**config.mk**
```make
export PLATFORM = asap7
export DESIGN_NAME = dwrr_packet_fifos
export DESIGN_NICKNAME = d
export VERILOG_FILES = /design/src/rtl/dwrr_packet_fifos.sv
export SDC_FILE = /design/constraint.sdc
export NUM_CORES = 1
export LEC_CHECK = 0
export ABC_AREA = 1
export CORE_MARGIN = 1
export CORE_UTILIZATION = 55
export CORNER = BC
export DETAILED_ROUTE_END_ITERATION = 7
export DONT_BUFFER_PORTS = 1
export PLACE_DENSITY = 0.85
export SYNTH_ARGS = -nofsm -noshare
export SYNTH_HDL_FRONTEND = slang
export SYNTH_SLANG_ARGS = --single-unit
```
**constraint.sdc**
```tcl
# times in ps, capacitances in fF
create_clock -name clk -period 1160 [get_ports clk]
set_input_delay 232 -clock clk [delete_from_list [all_inputs] [get_ports clk]]
set_output_delay 232 -clock clk [all_outputs]
set_load 2 [all_outputs]
```
**src/rtl/dwrr_packet_fifos.sv**
```systemverilog
// dwrr_packet_fifos: per-channel {cost,data} FIFOs feeding a deficit-weighted
// round-robin arbiter (or plain round-robin when MODE=1) and one registered
// output word.
//
// Output handshake (valid/ready): a word transfers on every clock edge where
// out_valid=1 and out_ready=1. While out_valid=1 and out_ready=0, data_out and
// out_chan hold, no grant is issued and the pointer/deficits are frozen.
// out_valid never depends combinationally on out_ready.
module dwrr_packet_fifos #(
  parameter int NUM_REQS = 4,
  parameter int WIDTH    = 8,
  parameter int DEPTH    = 8,
  parameter int QWID     = 8,
  parameter int LWID     = 4,
  parameter int MODE     = 0
) (
  input  logic                        clk,
  input  logic                        rst,
  input  logic [NUM_REQS-1:0]         push,
  input  logic [NUM_REQS*WIDTH-1:0]   flat_data_in,
  input  logic [NUM_REQS*LWID-1:0]    flat_cost_in,
  input  logic [NUM_REQS*QWID-1:0]    quantums,
  input  logic                        out_ready,
  output logic [NUM_REQS-1:0]         full,
  output logic [NUM_REQS-1:0]         empty,
  output logic [NUM_REQS-1:0]         drop_err,
  output logic [NUM_REQS-1:0]         gnt,
  output logic                        out_valid,
  output logic [WIDTH-1:0]            data_out,
  output logic [$clog2(NUM_REQS)-1:0] out_chan
);
  localparam int PW = $clog2(NUM_REQS);
  localparam int AW = $clog2(DEPTH);
  localparam int CW = $clog2(DEPTH + 1);
  localparam int DW = QWID + 1;
  localparam int SW = DW + 1;
  localparam int EW = LWID + WIDTH;

  logic [EW-1:0]   r_mem [NUM_REQS][DEPTH];
  logic [AW-1:0]   r_wr  [NUM_REQS];
  logic [AW-1:0]   r_rd  [NUM_REQS];
  logic [CW-1:0]   r_cnt [NUM_REQS];
  logic [DW-1:0]   r_def [NUM_REQS];
  logic [PW-1:0]   r_ptr;

  logic [NUM_REQS-1:0] w_acc;
  logic [CW-1:0]   w_cnt_nxt [NUM_REQS];
  logic [LWID-1:0] w_cost_in [NUM_REQS];
  logic [EW-1:0]   w_head;
  logic [QWID-1:0] w_quant;
  logic [DW-1:0]   w_hcost;
  logic [SW-1:0]   w_sum;
  logic [DW-1:0]   w_def_nxt;
  logic [PW-1:0]   w_ptr_inc;
  logic            w_ld;
  logic            w_adv;

  // Push acceptance (a full FIFO still takes a word when it pops the same
  // cycle), next occupancy, and the zero-cost-becomes-one rule.
  always_comb begin
    for (int i = 0; i < NUM_REQS; i++) begin
      w_acc[i]     = push[i] & (~full[i] | gnt[i]);
      w_cnt_nxt[i] = r_cnt[i];
      if (w_acc[i] && !gnt[i]) begin
        w_cnt_nxt[i] = r_cnt[i] + 1'b1;
      end else if (!w_acc[i] && gnt[i]) begin
        w_cnt_nxt[i] = r_cnt[i] - 1'b1;
      end
      w_cost_in[i] = flat_cost_in[i*LWID +: LWID];
      if (w_cost_in[i] == '0) begin
        w_cost_in[i] = LWID'(1);
      end
    end
  end

  // FIFO storage write port; no reset needed, occupancy guards every read.
  always_ff @(posedge clk) begin
    for (int i = 0; i < NUM_REQS; i++) begin
      if (w_acc[i]) begin
        r_mem[i][r_wr[i]] <= {w_cost_in[i], flat_data_in[i*WIDTH +: WIDTH]};
      end
    end
  end

  // FIFO pointers, occupancy, registered flags and sticky drop errors.
  always_ff @(posedge clk or negedge rst) begin
    if (!rst) begin
      for (int i = 0; i < NUM_REQS; i++) begin
        r_wr[i]  <= '0;
        r_rd[i]  <= '0;
        r_cnt[i] <= '0;
      end
      full     <= '0;
      empty    <= '1;
      drop_err <= '0;
    end else begin
      for (int i = 0; i < NUM_REQS; i++) begin
        if (w_acc[i]) r_wr[i] <= r_wr[i] + 1'b1;
        if (gnt[i])   r_rd[i] <= r_rd[i] + 1'b1;
        r_cnt[i] <= w_cnt_nxt[i];
        full[i]  <= (w_cnt_nxt[i] == CW'(DEPTH));
        empty[i] <= (w_cnt_nxt[i] == '0);
        if (push[i] && !w_acc[i]) drop_err[i] <= 1'b1;
      end
    end
  end

  // One arbitration evaluation of the channel under the pointer per loadable
  // cycle: grant, credit top-up (saturating) or credit clear.
  always_comb begin
    gnt       = '0;
    w_ld      = ~out_valid | out_ready;
    w_head    = r_mem[r_ptr][r_rd[r_ptr]];
    w_quant   = quantums[r_ptr*QWID +: QWID];
    w_hcost   = DW'(w_head[EW-1:WIDTH]);
    w_sum     = {1'b0, r_def[r_ptr]} + SW'(w_quant);
    w_def_nxt = r_def[r_ptr];
    w_adv     = 1'b0;
    w_ptr_inc = (r_ptr == PW'(NUM_REQS - 1)) ? '0 : r_ptr + 1'b1;
    if (w_ld) begin
      if (MODE != 0) begin
        gnt[r_ptr] = ~empty[r_ptr];
        w_adv      = 1'b1;
      end else if (empty[r_ptr] || w_quant == '0) begin
        w_def_nxt = '0;
        w_adv     = 1'b1;
      end else if (w_hcost <= r_def[r_ptr]) begin
        gnt[r_ptr] = 1'b1;
        w_def_nxt  = r_def[r_ptr] - w_hcost;
      end else begin
        w_def_nxt = w_sum[DW] ? '1 : w_sum[DW-1:0];
        w_adv     = 1'b1;
      end
    end
  end

  // Pointer and deficit state; frozen whenever the output is stalled.
  // In round-robin mode the deficits are never written and stay at zero.
  always_ff @(posedge clk or negedge rst) begin
    if (!rst) begin
      r_ptr <= '0;
      for (int i = 0; i < NUM_REQS; i++) r_def[i] <= '0;
    end else if (w_ld) begin
      if (w_adv) r_ptr <= w_ptr_inc;
      if (MODE == 0) r_def[r_ptr] <= w_def_nxt;
    end
  end

  // Output register: load on a grant, otherwise drain when accepted.
  always_ff @(posedge clk or negedge rst) begin
    if (!rst) begin
      out_valid <= 1'b0;
      data_out  <= '0;
      out_chan  <= '0;
    end else if (|gnt) begin
      out_valid <= 1'b1;
      data_out  <= w_head[WIDTH-1:0];
      out_chan  <= r_ptr;
    end else if (out_ready) begin
      out_valid <= 1'b0;
    end
  end

endmodule

```
---- Word-level counts from Yosys, hierarchy flattened ----
Memories as Yosys holds them, arrays and structs flattened.
Index checks and enable logic that the tools add are counted.
word-level totals
  bits in registers ....................... 101
  bits in writable memories ............... 384
  bits of input ports ..................... 87
  output and inout bits ................... 27
  logic and storage cells ................. 182
  memories ................................ 1
cells by class
  add/sub/neg operators ................... 19
  $lt $le $gt $ge ......................... 14
  equal/unequal tests ..................... 5
  shift-type cells ........................ 1
  mux-type cells .......................... 57
  bitwise operators ....................... 20
  reduce and logical (&&, ||, !) cells .... 39
memory list
  name   depth  bits a word  rd ports  clocked after memory_dff  wr ports  RTL line  RTL
  r_mem  4      96           1         0                         4         39        logic [EW-1:0] r_mem [NUM_REQS][DEPTH];
operators by type and width
  kind                                                                           count
  96-bit two-way mux                                                             4
  12-bit demux with 3-bit select                                                 4
  12-bit two-way mux                                                             6
  9-bit two-way mux                                                              7
  4-bit two-way mux                                                              15
  12-bit binary-select mux with 3-bit select                                     1
  36-bit bitwise mux                                                             1
  4-bit logical NOT                                                              8
  32-bit by 6-bit indexed part select with 8-bit output                          1
  3-bit by 1-bit adder with 3-bit output (second input constant)                 8
  4-bit greater-or-equal comparator (second input constant)                      5
  3-bit inverter with 4-bit output                                               5
  9-bit binary-select mux with 2-bit select                                      1
  9-bit demux with 2-bit select                                                  1
  1-bit logical AND                                                              18
  4-bit by 1-bit adder with 4-bit output (second input constant)                 4
  4-bit == test (second input constant)                                          4
  4-bit by 1-bit less-than comparator with 1-bit output (second input constant)  4
  4-bit by 1-bit subtractor with 4-bit output (second input constant)            4
  1-bit two-way mux                                                              11
  9-bit by 8-bit adder with 10-bit output                                        1
  4-bit by 9-bit <= comparator with 1-bit output                                 1
  9-bit by 4-bit subtractor with 9-bit output                                    1
  1-bit logical NOT                                                              8
  other kinds (20)                                                               32

---- Depth between registers and ports, before layout ----
Gate-level depths: netlist of run 1.
  depth after elaboration ................. 19
  gate-level depth with buffers ........... 26
  gate-level depth less buffers ........... 21

---- Worst setup path after synthesis of run 1 ----
Ideal clock, no wire load.
  path type ............................... in2out
  from .................................... input quantums[28]
  to ...................................... output gnt[0]
  arrival time ............................ 408.6 ps
  required time ........................... 928.0 ps
  setup slack ............................. 519.4 ps
  stages on the path ...................... 10
  path buffers ............................ 2
  cell sequence ........................... AO22x1 -> AO221x1 -> BUFx2 -> NOR2x1 -> AND3x1 -> AO21x1 -> AOI21x1 -> BUFx6f -> NAND2x2 -> INVx1
on the way
  word-level cells in the longest chain between the ends .. 5
RTL lines
  what                                                   RTL line  RTL
  start: declaration                                     22        input logic [NUM_REQS*QWID-1:0] quantums,
  32-bit by 6-bit indexed part select with 8-bit output  114       w_quant = quantums[r_ptr*QWID +: QWID];
  8-bit logical NOT                                      124       end else if (empty[r_ptr] || w_quant == '0) begin
  1-bit logical OR                                       124
  4-bit two-way mux                                      124
  4-bit two-way mux                                      120       if (w_ld) begin
  end: declaration                                       27        output logic [NUM_REQS-1:0] gnt,
Every way passes these cells.

---- Worst setup path in the final report of run 1 ----
  from .................................... register r_ptr[1]
  to ...................................... output gnt[3]
on the way
  word-level cells in the longest chain between the ends .. 12
  elaborated cells on any way between the ends .. 26
  classes of those cells .................. order compare: 3; shift: 1; mux: 16; bitwise: 2; reduce/logical: 3; memory: 1
RTL lines
  what                                                    RTL line  RTL
  start: declaration                                      44        logic [PW-1:0] r_ptr;
  start signal: assignment                                144       if (w_adv) r_ptr <= w_ptr_inc;
  2-bit inverter with 3-bit output (implied by the code)  113, 127
  3-bit binary-select mux with 2-bit select               113       w_head = r_mem[r_ptr][r_rd[r_ptr]];
  3-bit two-way mux (implied by the code) (2 in series)   113
  3-bit inverter with 4-bit output (implied by the code)  113
  12-bit binary-select mux with 3-bit select              113
  12-bit two-way mux (implied by the code) (2 in series)  113
  4-bit by 9-bit <= comparator with 1-bit output          127       end else if (w_hcost <= r_def[r_ptr]) begin
  4-bit two-way mux                                       127
  4-bit two-way mux (*)                                   124
  4-bit two-way mux (*)                                   120
Every way passes the cells marked *; elsewhere a longest branch is shown, timed or not. The select of a mux whose other input is x is not followed.

==> impl_metrics.csv, run 1 <==
group,metric,value,unit
timing,setup_violations,0,
critical_path,cpPeakStageDelay,114,ps
yosys,synth_comb_area_leader,"compound AO/OA/AOI/OAI gates",
routing,drt-vias-per-instance,8.09,
placement,placed_area,367,um2
hold_path,hold_end,"r_mem[1][88]",
routing,drtAntennaViolNets,0,
yosys,seq_area_frac_synth,0.408,
yosys,synth_xor_area_frac,0.0165,
timing,fin_tns_setup,0,ps
clock_tree,h-tree-depth,1,
critical_path,crit_arrival,752,ps
timing,period_needed,984,ps
routing,vias,24721,
routing,wl,8320,um
layout,synthToLayoutAreaGrowth,2.58,%
layout,fin_nets,2893,
layout,seqCellArea,150,um2
routing,firstDrtPassIters,7,
clock_tree,clk_latency,80,ps
routing,drt-initial-drc-count,549,
critical_path,worst_setup_path_end_kind,"primary output",
hold_path,hp-class,"flop to flop",
floorplan,die_x,27.9,um
clock_tree,cts_buffer_depth,3,
power,leakage,0.195,uW
timing,worst_pin_slew,317,ps
floorplan,initial_core_util,0.557,
clock_tree,cts_made_buffers,25,
critical_path,reg2reg_from,"r_ptr[1]",
yosys,synth-simple-area-share,0.176,
timing,fin_skew,11.8,ps
hold_path,min_path_cells,2,
placement,port_buffers,0,
floorplan,core,662,um2
yosys,synth-compound-area-share,0.305,
yosys,synth.avg_cell_area,0.131,um2
grt,grt_overflow,0,
clock_tree,clk_pin_slew_worst_paths,15,ps
layout,insertedDiodeCount,0,
yosys,synth_cell_type_count,38,
grt,grt_pass1_wl,12400,um
routing,routedWlPerCell,2.72,um
critical_path,crit_type,"flop to primary output",
grt,grt_start_max_net_pins,102,
yosys,syn_inst,2823,
yosys,yosys.area.top_type,"DFFHQNx1",
clock_tree,cts_setup_buffers,0,
grt,grt_use_total,0.126,
layout,multi_input_area,185,um2
hold_path,min_from,"r_mem[1][88]",
critical_path,cp_max_fo,51,
clock_tree,clock-sinks,485,
layout,fin_area,378,um2
floorplan,placementRows,95,
yosys,synth_seq_cells,485,
critical_path,cp.required,928,ps
yosys,yosysWarnings,1,
critical_path,timing.critical_path.from,"r_ptr[1]",
run_status,outcome,"finished clean",
placement,place_congestion,0.636,
timing,post-route-period-util,0.848,
power,powerDensity,10700,nW/um2
timing,slew_violations,0,
routing,drc_errors,0,
yosys,synth-adder-area-share,0.00388,
placement,dp_hpwl,6110,um
floorplan,io_pins,114,
critical_path,crit_chain,"NAND2x2 -> INVx2 -> BUFx3 -> AO22x1 -> OA21x2 -> OA21x2 -> OA21x2 -> OAI21x1 -> INVx1 -> FAx1 -> INVx1 -> OAI21x1 -> AOI21x1 -> AOI21x1 -> NAND2x1 -> INVx1",
timing,max_slew_margin,0.00887,
yosys,synth_area_leaders,"DFFHQNx1 (30%), OAI21x1 (14%), DFFASRHQNx1 (10%)",
critical_path,reg2regPathDepth,20,
clock_tree,cts_hold_buffers,0,
yosys,synth_top_cell_area_share,0.304,
yosys,syn_area,369,um2
layout,fillCellCount,3090,
clock_tree,cts_resized,0,
timing,fmax,1.02,GHz
floorplan,dieArea,778,um2
timing,hold_viol,0,
clock_tree,cts_root_buf,"BUFx8",
grt,grt_pass1_vias,21521,
timing,rsz0062_at_grt,"false",
floorplan,die_h,27.9,um
critical_path,startpoint_type,"flop",
power,ir_worst_vdd,3.74,mV
critical_path,cpMaxStageDelayCell,"DFFASRHQNx1",
clock_tree,tritoncts,"built",
layout,drive_gt1_frac,0.0862,
critical_path,rrSetupSlack,225,ps
critical_path,r2r-end,"r_mem[1][41]",
job,cap_violations,0,
[state kept, by name (all words and copies together), names as in the netlist]
register / cells
r_def: 36
empty: 4
data_out: 8
r_mem: 384
r_cnt: 16
r_wr: 12
out_valid: 1
drop_err: 4
out_chan: 2
r_ptr: 2
full: 4
r_rd: 12
[cell usage in the layout (no fill, tap or decap), types with 13 or more instances in the layout]
| master | n |
|---|---|
| OA21x2 | 83 |
| OR4x1 | 16 |
| NAND3x1 | 13 |
| NAND2x2 | 21 |
| TIEHIx1 | 101 |
| AND2x2 | 31 |
| BUFx16f | 22 |
| AO22x1 | 80 |
| AO221x1 | 57 |
| OAI22x1 | 41 |
| INVx1 | 448 |
| XOR2x2 | 32 |
| AND3x1 | 18 |
| AO21x1 | 184 |
| OAI21x1 | 440 |
| DFFASRHQNx1 | 101 |
| AOI21x1 | 68 |
| NAND2x1 | 406 |
| NOR2x1 | 184 |
| DFFHQNx1 | 384 |
[cells in the mapped netlist (all sizes together)]
master,number
INV,452
OAI21,440
NAND2,427
DFFHQN,384
NOR2,192
AO21,186
BUF,157
DFFASRHQN,101
OA21,83
AO22,80
AOI21,68
AO221,57
OAI22,41
XOR2,32
AND2,31
AND3,18
OR4,16
NAND3,13
AOI221,10
FA,7
AOI22,6
XNOR2,6
AND4,4
AOI211,4
OR2,4
AO32,1
NOR3,1
OR3,1
TIEHI,1
[report_power, final]
| part | switching (uW) | leakage, uW | internal [uW] |
|---|---|---|---|
| clock network | 236 | 0.0104 | 237 |
| registers | 183 | 0.0721 | 1180 |
| logic | 1340 | 0.112 | 885 |
[stage by stage]
stage               utilization  hold WS [ps]  setup WS [ps]  instances  total power [uW]
detailed placement        0.554          45.2            246       3010              3570
global placement          0.554          44.9            252       3010              3530
finish                    0.571          45.6            176       3056              4060
global route              0.571          47.3            151       3056              4170
floorplan                     -          42.9            519       2923              3370
CTS                       0.571          45.4            181       3056              4030
[metal layers]
layer | global-route usage | vias to the layer above | share of wire | wire [um]
M5 | 0.0176 | 4 | 0.020 | 164
M6 | 0 | 0 | 0.00060 | 5
M7 | 0 | - | 0 | 0
M1 | - | 9029 | - | -
M4 | 0.0462 | 153 | 0.17 | 1390
M2 | 0.315 | 13601 | 0.35 | 2910
M3 | 0.241 | 1934 | 0.46 | 3850
[cell families (layout without fill, tap and decap cells)]
family / after synthesis / in the layout
other: 1 / 101
AND/OR/NAND/NOR: 707 / 707
buffers and inverters: 609 / 504
adder cells (fa/ha/maj): 7 / 7
XOR/XNOR: 38 / 38
AO/OA/AOI/OAI: 976 / 976
flip-flops: 485 / 485
[worst max-delay path by stage]
stage	to
final	gnt[3]
after global routing	gnt[3]
after CTS	gnt[3]
after detailed placement	r_mem[1][39]
after global placement	r_mem[1][41]
after floorplan	gnt[0]
[worst max-delay path, delay by kind of cell, from the launching register on]
family | cells | cell delay, ps
AO/OA/AOI/OAI | 8 | 186
adder cells (fa/ha/maj) | 1 | 23
buffers and inverters | 5 | 182
flip-flops | 1 | 114
AND/OR/NAND/NOR | 2 | 139
[area by class of cell]
type,count,share of cell area
Clock buffer,35,0.0249
Clock inverter,11,0.00490
Inverter,452,0.0526
Multi-Input combinational cell,1728,0.489
Sequential cell,485,0.397
Tap cell,238,0.0183
Tie cell,101,0.0117
Timing Repair Buffer,6,0.00139
Power figures use the tool's default switching activity.
==> run 2: changes to the inputs <==
--- a/config.mk
+++ b/config.mk
@@ -5,13 +5,13 @@
 export SDC_FILE = /design/constraint.sdc
 export NUM_CORES = 1
 export LEC_CHECK = 0
-export ABC_AREA = 1
+export ABC_AREA = 0
 export CORE_MARGIN = 1
 export CORE_UTILIZATION = 55
 export CORNER = BC
 export DETAILED_ROUTE_END_ITERATION = 7
 export DONT_BUFFER_PORTS = 1
-export PLACE_DENSITY = 0.85
+export PLACE_DENSITY = 0.88
 export SYNTH_ARGS = -nofsm -noshare
 export SYNTH_HDL_FRONTEND = slang
 export SYNTH_SLANG_ARGS = --single-unit
==> constraint.sdc (replaced) <==
# times in ps, capacitances in fF
create_clock -name clk -period 810 [get_ports clk]
set_input_delay 162 -clock clk [delete_from_list [all_inputs] [get_ports clk]]
set_output_delay 162 -clock clk [all_outputs]
set_load 2 [all_outputs]
==> run 2 against run 1 <==
The run now ends with slew limit unresolved. Sequential share of layout area is 0.47 points higher. Largest power group unchanged. Clock power is 42% higher. Core utilization is 0.55 points lower. Hold slack worse by 7.5 ps. Clock skew is 0.88 ps higher. Count of clock-buffer cells in the layout is 1 lower. Synthesized cell count is 1.6% lower. Cell count is 2.6% lower. Die area is 0.61% lower. Register-to-register slack worse by 32 ps.
==> impl_metrics.csv, run 2 <==
group,metric,value,unit
grt,m4_usage,0.0340,
yosys,synth.avg_cell_area,0.132,um2
run_status,outcome,"finished, violations left",
power,leakage,0.219,uW
job,cap_violations,0,
timing,worst_pin_slew,352,ps
yosys,synth-async-reset-ratio,0.208,
layout,final_cell_mix,"NAND2x1 (590), OA21x2 (421), DFFHQNx1 (384)",
critical_path,startpoint_type,"flop",
timing,fin_tns_setup,0,ps
timing,rsz0062_at_grt,"false",
critical_path,worst_setup_path_end_kind,"primary output",
floorplan,placementRows,95,
power,powerDensity,15900,nW/um2
timing,period_needed,772,ps
hold_path,hp-class,"flop to flop",
routing,drt-initial-drc-count,672,
critical_path,reg2reg_from,"r_ptr[0]",
grt,gr-max-usage-layer,"M3",
yosys,synth_top_cell_area_share,0.306,
grt,grt_pass1_vias,21876,
routing,routedWlPerCell,2.71,um
yosys,yosys.area.top_type,"DFFHQNx1",
placement,place_congestion,0.636,
yosys,synth_seq_cells,485,
floorplan,dieArea,773,um2
floorplan,initial_core_util,0.554,
routing,vias,24593,
grt,grt_start_max_net_pins,158,
timing,max_slew_margin,-0.0989,
timing,hold_viol,0,
floorplan,die_h,27.8,um
critical_path,cp.required,648,ps
placement,placed_area,363,um2
clock_tree,clock-sinks,485,
grt,grt_pass1_wl,12100,um
clock_tree,clk_latency,81,ps
critical_path,crit_end,"gnt[0]",
layout,final_common_cell,"NAND2x1",
clock_tree,clk_pin_slew_worst_paths,17,ps
yosys,syn_inst,2779,
clock_tree,cts_buffer_depth,3,
placement,dp_hpwl,5670,um
clock_tree,cts_root_buf,"BUFx8",
yosys,synth_common_cells,"NAND2x1 (590), OA21x2 (421), DFFHQNx1 (384), INVx1 (254), OA211x2 (217)",
power,swShare,0.383,
timing,post-route-period-util,0.953,
layout,synthToLayoutAreaGrowth,2.05,%
layout,drive_gt1_frac,0.329,
grt,grt_util_m3,0.266,
yosys,yosys_most_used_dff,"DFFHQNx1",
clock_tree,cts_made_buffers,25,
floorplan,io_pins,114,
hold_path,min_from,"drop_err[0]",
power,ir_worst_vdd,8.86,mV
power,p_seq_frac,0.336,
clock_tree,tritoncts,"built",
critical_path,reg2regPathDepth,16,
floorplan,die_x,27.8,um
critical_path,crit_arrival,610,ps
routing,firstDrtPassIters,4,
critical_path,r2r-end,"empty[2]",
yosys,yosysWarnings,1,
grt,m2_usage,0.264,
yosys,seq_area_frac_synth,0.410,
power,internal_power,3680,uW
critical_path,crit_type,"flop to primary output",
clock_tree,h-tree-depth,1,
routing,wl,8070,um
layout,fin_nets,2816,
power,power.switching,2280,uW
timing,fin_skew,12.7,ps
placement,port_buffers,0,
yosys,synth_area_leaders,"DFFHQNx1 (31%), NAND2x1 (14%), OA21x2 (12%)",
routing,drc_errors,0,
routing,drtAntennaViolNets,0,
clock_tree,cts_hold_buffers,0,
critical_path,timing.critical_path.from,"r_ptr[0]",
critical_path,rrSetupSlack,193,ps
critical_path,cp_max_fo,157,
timing,slew_violations,55,
routing,drt-vias-per-instance,8.26,
yosys,synth_cell_type_count,42,
layout,fin_area,374,um2
clock_tree,cts_resized,0,
timing,fmax,1.30,GHz
timing,setup_violations,0,
grt,grt_use_total,0.122,
grt,grt_overflow,0,
power,comb_power_share,0.552,
run_status,violations,"slew limit",
yosys,synth_most_common_cell,"NAND2x1",
layout,largest_reg_flops,384,
floorplan,core,661,um2
power,clkPwrFrac,0.113,
clock_tree,cts_setup_buffers,0,
layout,insertedDiodeCount,0,
yosys,syn_area,366,um2
## run 2: cell types whose count changed in the layout (fill, tap and decap cells not counted), sizes merged, moves of 49 or more
cell,previous run,this run
OAI21,440,64
OA21,83,421
OA211,0,217
INV,460,266
NAND2,427,590
NOR2,192,32
OR3,1,98
AO21,186,96
AO22,80,0
OR2,4,65
AOI21,68,9
AO221,57,8
## run 2: cell type report
cell class	count	area, um2
fill	3080	287
multi-input combinational	1841	189
sequential	485	150
inverter	259	11.5
clock buffer	34	9.05
tap	238	6.94
tie	101	4.42
clock inverter	11	2.20
timing repair buffer	9	0.962
## run 2: logic make-up after synthesis
family                   count (synthesis)  synth area share
AO/OA/AOI/OAI                          891             0.275
XOR/XNOR                                37            0.0162
adder cells (fa/ha/maj)                 10           0.00498
buffers and inverters                  452            0.0750
flip-flops                             485             0.410
other                                    1          0.000119
AND/OR/NAND/NOR                        903             0.219
## run 2: worst max-delay path: stages, from the launching register on
cell	delay, ps
DFFASRHQNx1	61
BUFx6f	39
OR2x2	44
OAI21x1	9
AO21x1	19
OA211x2	23
OR3x1	27
AND3x1	21
FAx1	26
INVx1	9
OA31x2	21
OR3x1	45
AO21x1	63
INVx2	39
## run 2: worst min path at each step
| stage | end | slack [ps] | cells past startpoint |
|---|---|---|---|
| after floorplan | drop_err[0] | 36 | 1 |
| after global placement | drop_err[0] | 38 | 1 |
| after detailed placement | drop_err[2] | 38 | 1 |
| after CTS | drop_err[2] | 39 | 1 |
| after global routing | drop_err[2] | 39 | 1 |
| final | drop_err[0] | 38 | 1 |
## run 2: stage by stage
stage / hold WS [ps] / power [uW] / setup WS [ps] / cells / util
after floorplan: 35.9 / 4980 / 241 / 2879 / -
after global placement: 37.9 / 5210 / 161 / 2933 / 0.549
after detailed placement: 38.3 / 5260 / 150 / 2933 / 0.549
after CTS: 38.5 / 5910 / 65.7 / 2978 / 0.566
after global routing: 39.2 / 6100 / 50.8 / 2978 / 0.566
final: 38.1 / 5950 / 38.2 / 2978 / 0.566
## run 2: routing by layer
metal,routed length [um],vias up
M1,-,9110
M2,2600,13492
M3,4110,1788
M6,14,2
M5,315,8
M4,1020,193
M7,0,-
## run 2: power by group through the flow
| stage | combinational [uW] | clock, uW | sequential [uW] |
|---|---|---|---|
| after floorplan | 3000 | 0 | 1970 |
| after global placement | 3190 | 0 | 2020 |
| after detailed placement | 3230 | 0 | 2030 |
| after CTS | 3240 | 668 | 2000 |
| after global routing | 3390 | 691 | 2020 |
| final | 3280 | 670 | 2000 |
==> run 3: changes to the inputs <==
--- a/config.mk
+++ b/config.mk
@@ -12,6 +12,7 @@
 export DETAILED_ROUTE_END_ITERATION = 7
 export DONT_BUFFER_PORTS = 1
 export PLACE_DENSITY = 0.88
+export RECOVER_POWER = 25
 export SYNTH_ARGS = -nofsm -noshare
 export SYNTH_HDL_FRONTEND = slang
 export SYNTH_SLANG_ARGS = --single-unit
==> run 3 against run 2 <==
The run still ends with slew limit unresolved. Die area did not move. Cell count did not move. Power barely moved. Largest cell class unchanged. Setup slack improved by 9.2 ps.
==> impl_metrics.csv, run 3 (synthesized netlist as in run 2, its figures left out) <==
group,metric,value,unit
run_status,outcome,"finished, violations left",
run_status,violations,"slew limit",
clock_tree,cts_setup_buffers,0,
floorplan,die_h,27.8,um
routing,firstDrtPassIters,6,
placement,dp_hpwl,5670,um
critical_path,startpoint_type,"flop",
routing,drt-initial-drc-count,698,
clock_tree,clk_latency,82,ps
timing,fin_skew,13.4,ps
clock_tree,cts_buffer_depth,3,
layout,insertedDiodeCount,0,
timing,whs,38.1,ps
critical_path,cpPeakStageDelay,64,ps
floorplan,die_x,27.8,um
layout,final_cell_mix,"NAND2x1 (590), OA21x2 (421), DFFHQNx1 (384)",
floorplan,dieArea,773,um2
timing,fin_tns_setup,0,ps
clock_tree,tritoncts,"built",
floorplan,io_pins,114,
critical_path,crit_family,"simple AND/OR/NAND/NOR gates",
critical_path,crit_type,"flop to primary output",
timing,fin_ws,47.4,ps
clock_tree,cts_made_buffers,25,
timing,rsz0062_at_grt,"false",
hold_path,hp-class,"flop to flop",
layout,drive_gt1_frac,0.328,
routing,routedWlPerCell,2.71,um
critical_path,cp.required,648,ps
critical_path,crit_chain,"BUFx6f -> OR2x2 -> OAI21x1 -> AO21x1 -> OA211x2 -> OR3x1 -> AND3x1 -> FAx1 -> INVx1 -> OA31x2 -> OR3x1 -> AO21x1 -> INVx2",
grt,grt_pass1_wl,12100,um
routing,wl,8080,um
routing,vias,24627,
layout,largest_reg_flops,384,
clock_tree,cts_hold_buffers,0,
timing,setup_violations,0,
job,cap_violations,0,
timing,hold_viol,0,
clock_tree,clock-sinks,485,
placement,port_buffers,0,
clock_tree,clk_pin_slew_worst_paths,16,ps
power,leakage,0.219,uW
critical_path,worst_setup_path_end_kind,"primary output",
critical_path,rrSetupSlack,196,ps
layout,final_common_cell,"NAND2x1",
routing,drc_errors,0,
floorplan,placementRows,95,
critical_path,cp_max_fo,157,
floorplan,initial_core_util,0.554,
timing,post-route-period-util,0.941,
layout,fin_nets,2816,
grt,grt_start_max_net_pins,158,
placement,place_congestion,0.636,
grt,grt_use_total,0.122,
power,powerDensity,15900,nW/um2
critical_path,crit_arrival,601,ps
timing,max_slew_margin,-0.0922,
timing,worst_pin_slew,350,ps
floorplan,core,661,um2
critical_path,cpMaxStageDelayCell,"AO21x1",
grt,grt_overflow,0,
timing,period_needed,763,ps
clock_tree,cts_root_buf,"BUFx8",
grt,grt_pass1_vias,21876,
placement,dp_slack,150,ps
timing,fmax,1.31,GHz
power,ir_worst_vdd,8.86,mV
clock_tree,cts_resized,0,
layout,synthToLayoutAreaGrowth,2.05,%
critical_path,path_buf_inv,3,
routing,drtAntennaViolNets,0,
timing,slew_violations,32,
clock_tree,h-tree-depth,1,
routing,drt-vias-per-instance,8.27,
run 3: changes by cell type in the layout (fill, tap and decap cells not counted):
cell and change:
AO21x1 +2, AO21x2 -2
run 3: area by class of cell:
class                      instances  area, um2
sequential                       485        150
tie                              101       4.42
clock inverter                    11       2.20
timing repair buffer               9      0.962
inverter                         259       11.5
fill                            3082        287
multi-input combinational       1841        188
clock buffer                      34       9.05
tap                              238       6.94
run 3: path summary, 6_finish.rpt:
path                                  start          end  cells past startpoint
worst max-delay path               r_ptr[0]       gnt[0]                     13
worst min-delay path            drop_err[0]  drop_err[0]                      1
worst max register to register     r_ptr[0]     empty[3]                     16
worst min register to register  drop_err[0]  drop_err[0]                      1
max in group asynchronous               rst     empty[3]                      0
min in group asynchronous               rst     empty[0]                      0
run 3: worst reg2reg max path: stages (launching register included):
cell and delay, ps:
DFFASRHQNx1 60, BUFx6f 39, OR2x2 114, OAI21x1 9, AO21x1 19, OA211x2 23, OR3x1 27, AND3x1 22
FAx1 26, INVx1 10, OA31x2 21, OR3x1 45, AO21x1 64, INVx3 36, AND5x2 40, OR3x1 20
OA211x2 27
run 3: through the flow:
stage / power [uW] / instance area, um2 / util / cells
detailed placement: 5260 / 363 / 0.549 / 2933
floorplan: 4980 / 371 / - / 2879
global route: 6100 / 374 / 0.566 / 2978
finish: 5960 / 374 / 0.566 / 2978
CTS: 5910 / 374 / 0.566 / 2978
global placement: 5210 / 363 / 0.549 / 2933
run 3: per-layer routing:
metal	GRT usage	wire length [um]
M7	0	0
M5	0.0293	303
M2	0.264	2610
M3	0.266	4130
M6	0	4
M4	0.0340	1040
run 3: power breakdown:
group / internal [uW] / total [uW] / switching [uW]
clock network: 330 / 670 / 340
registers: 1640 / 2000 / 360
logic: 1710 / 3290 / 1580
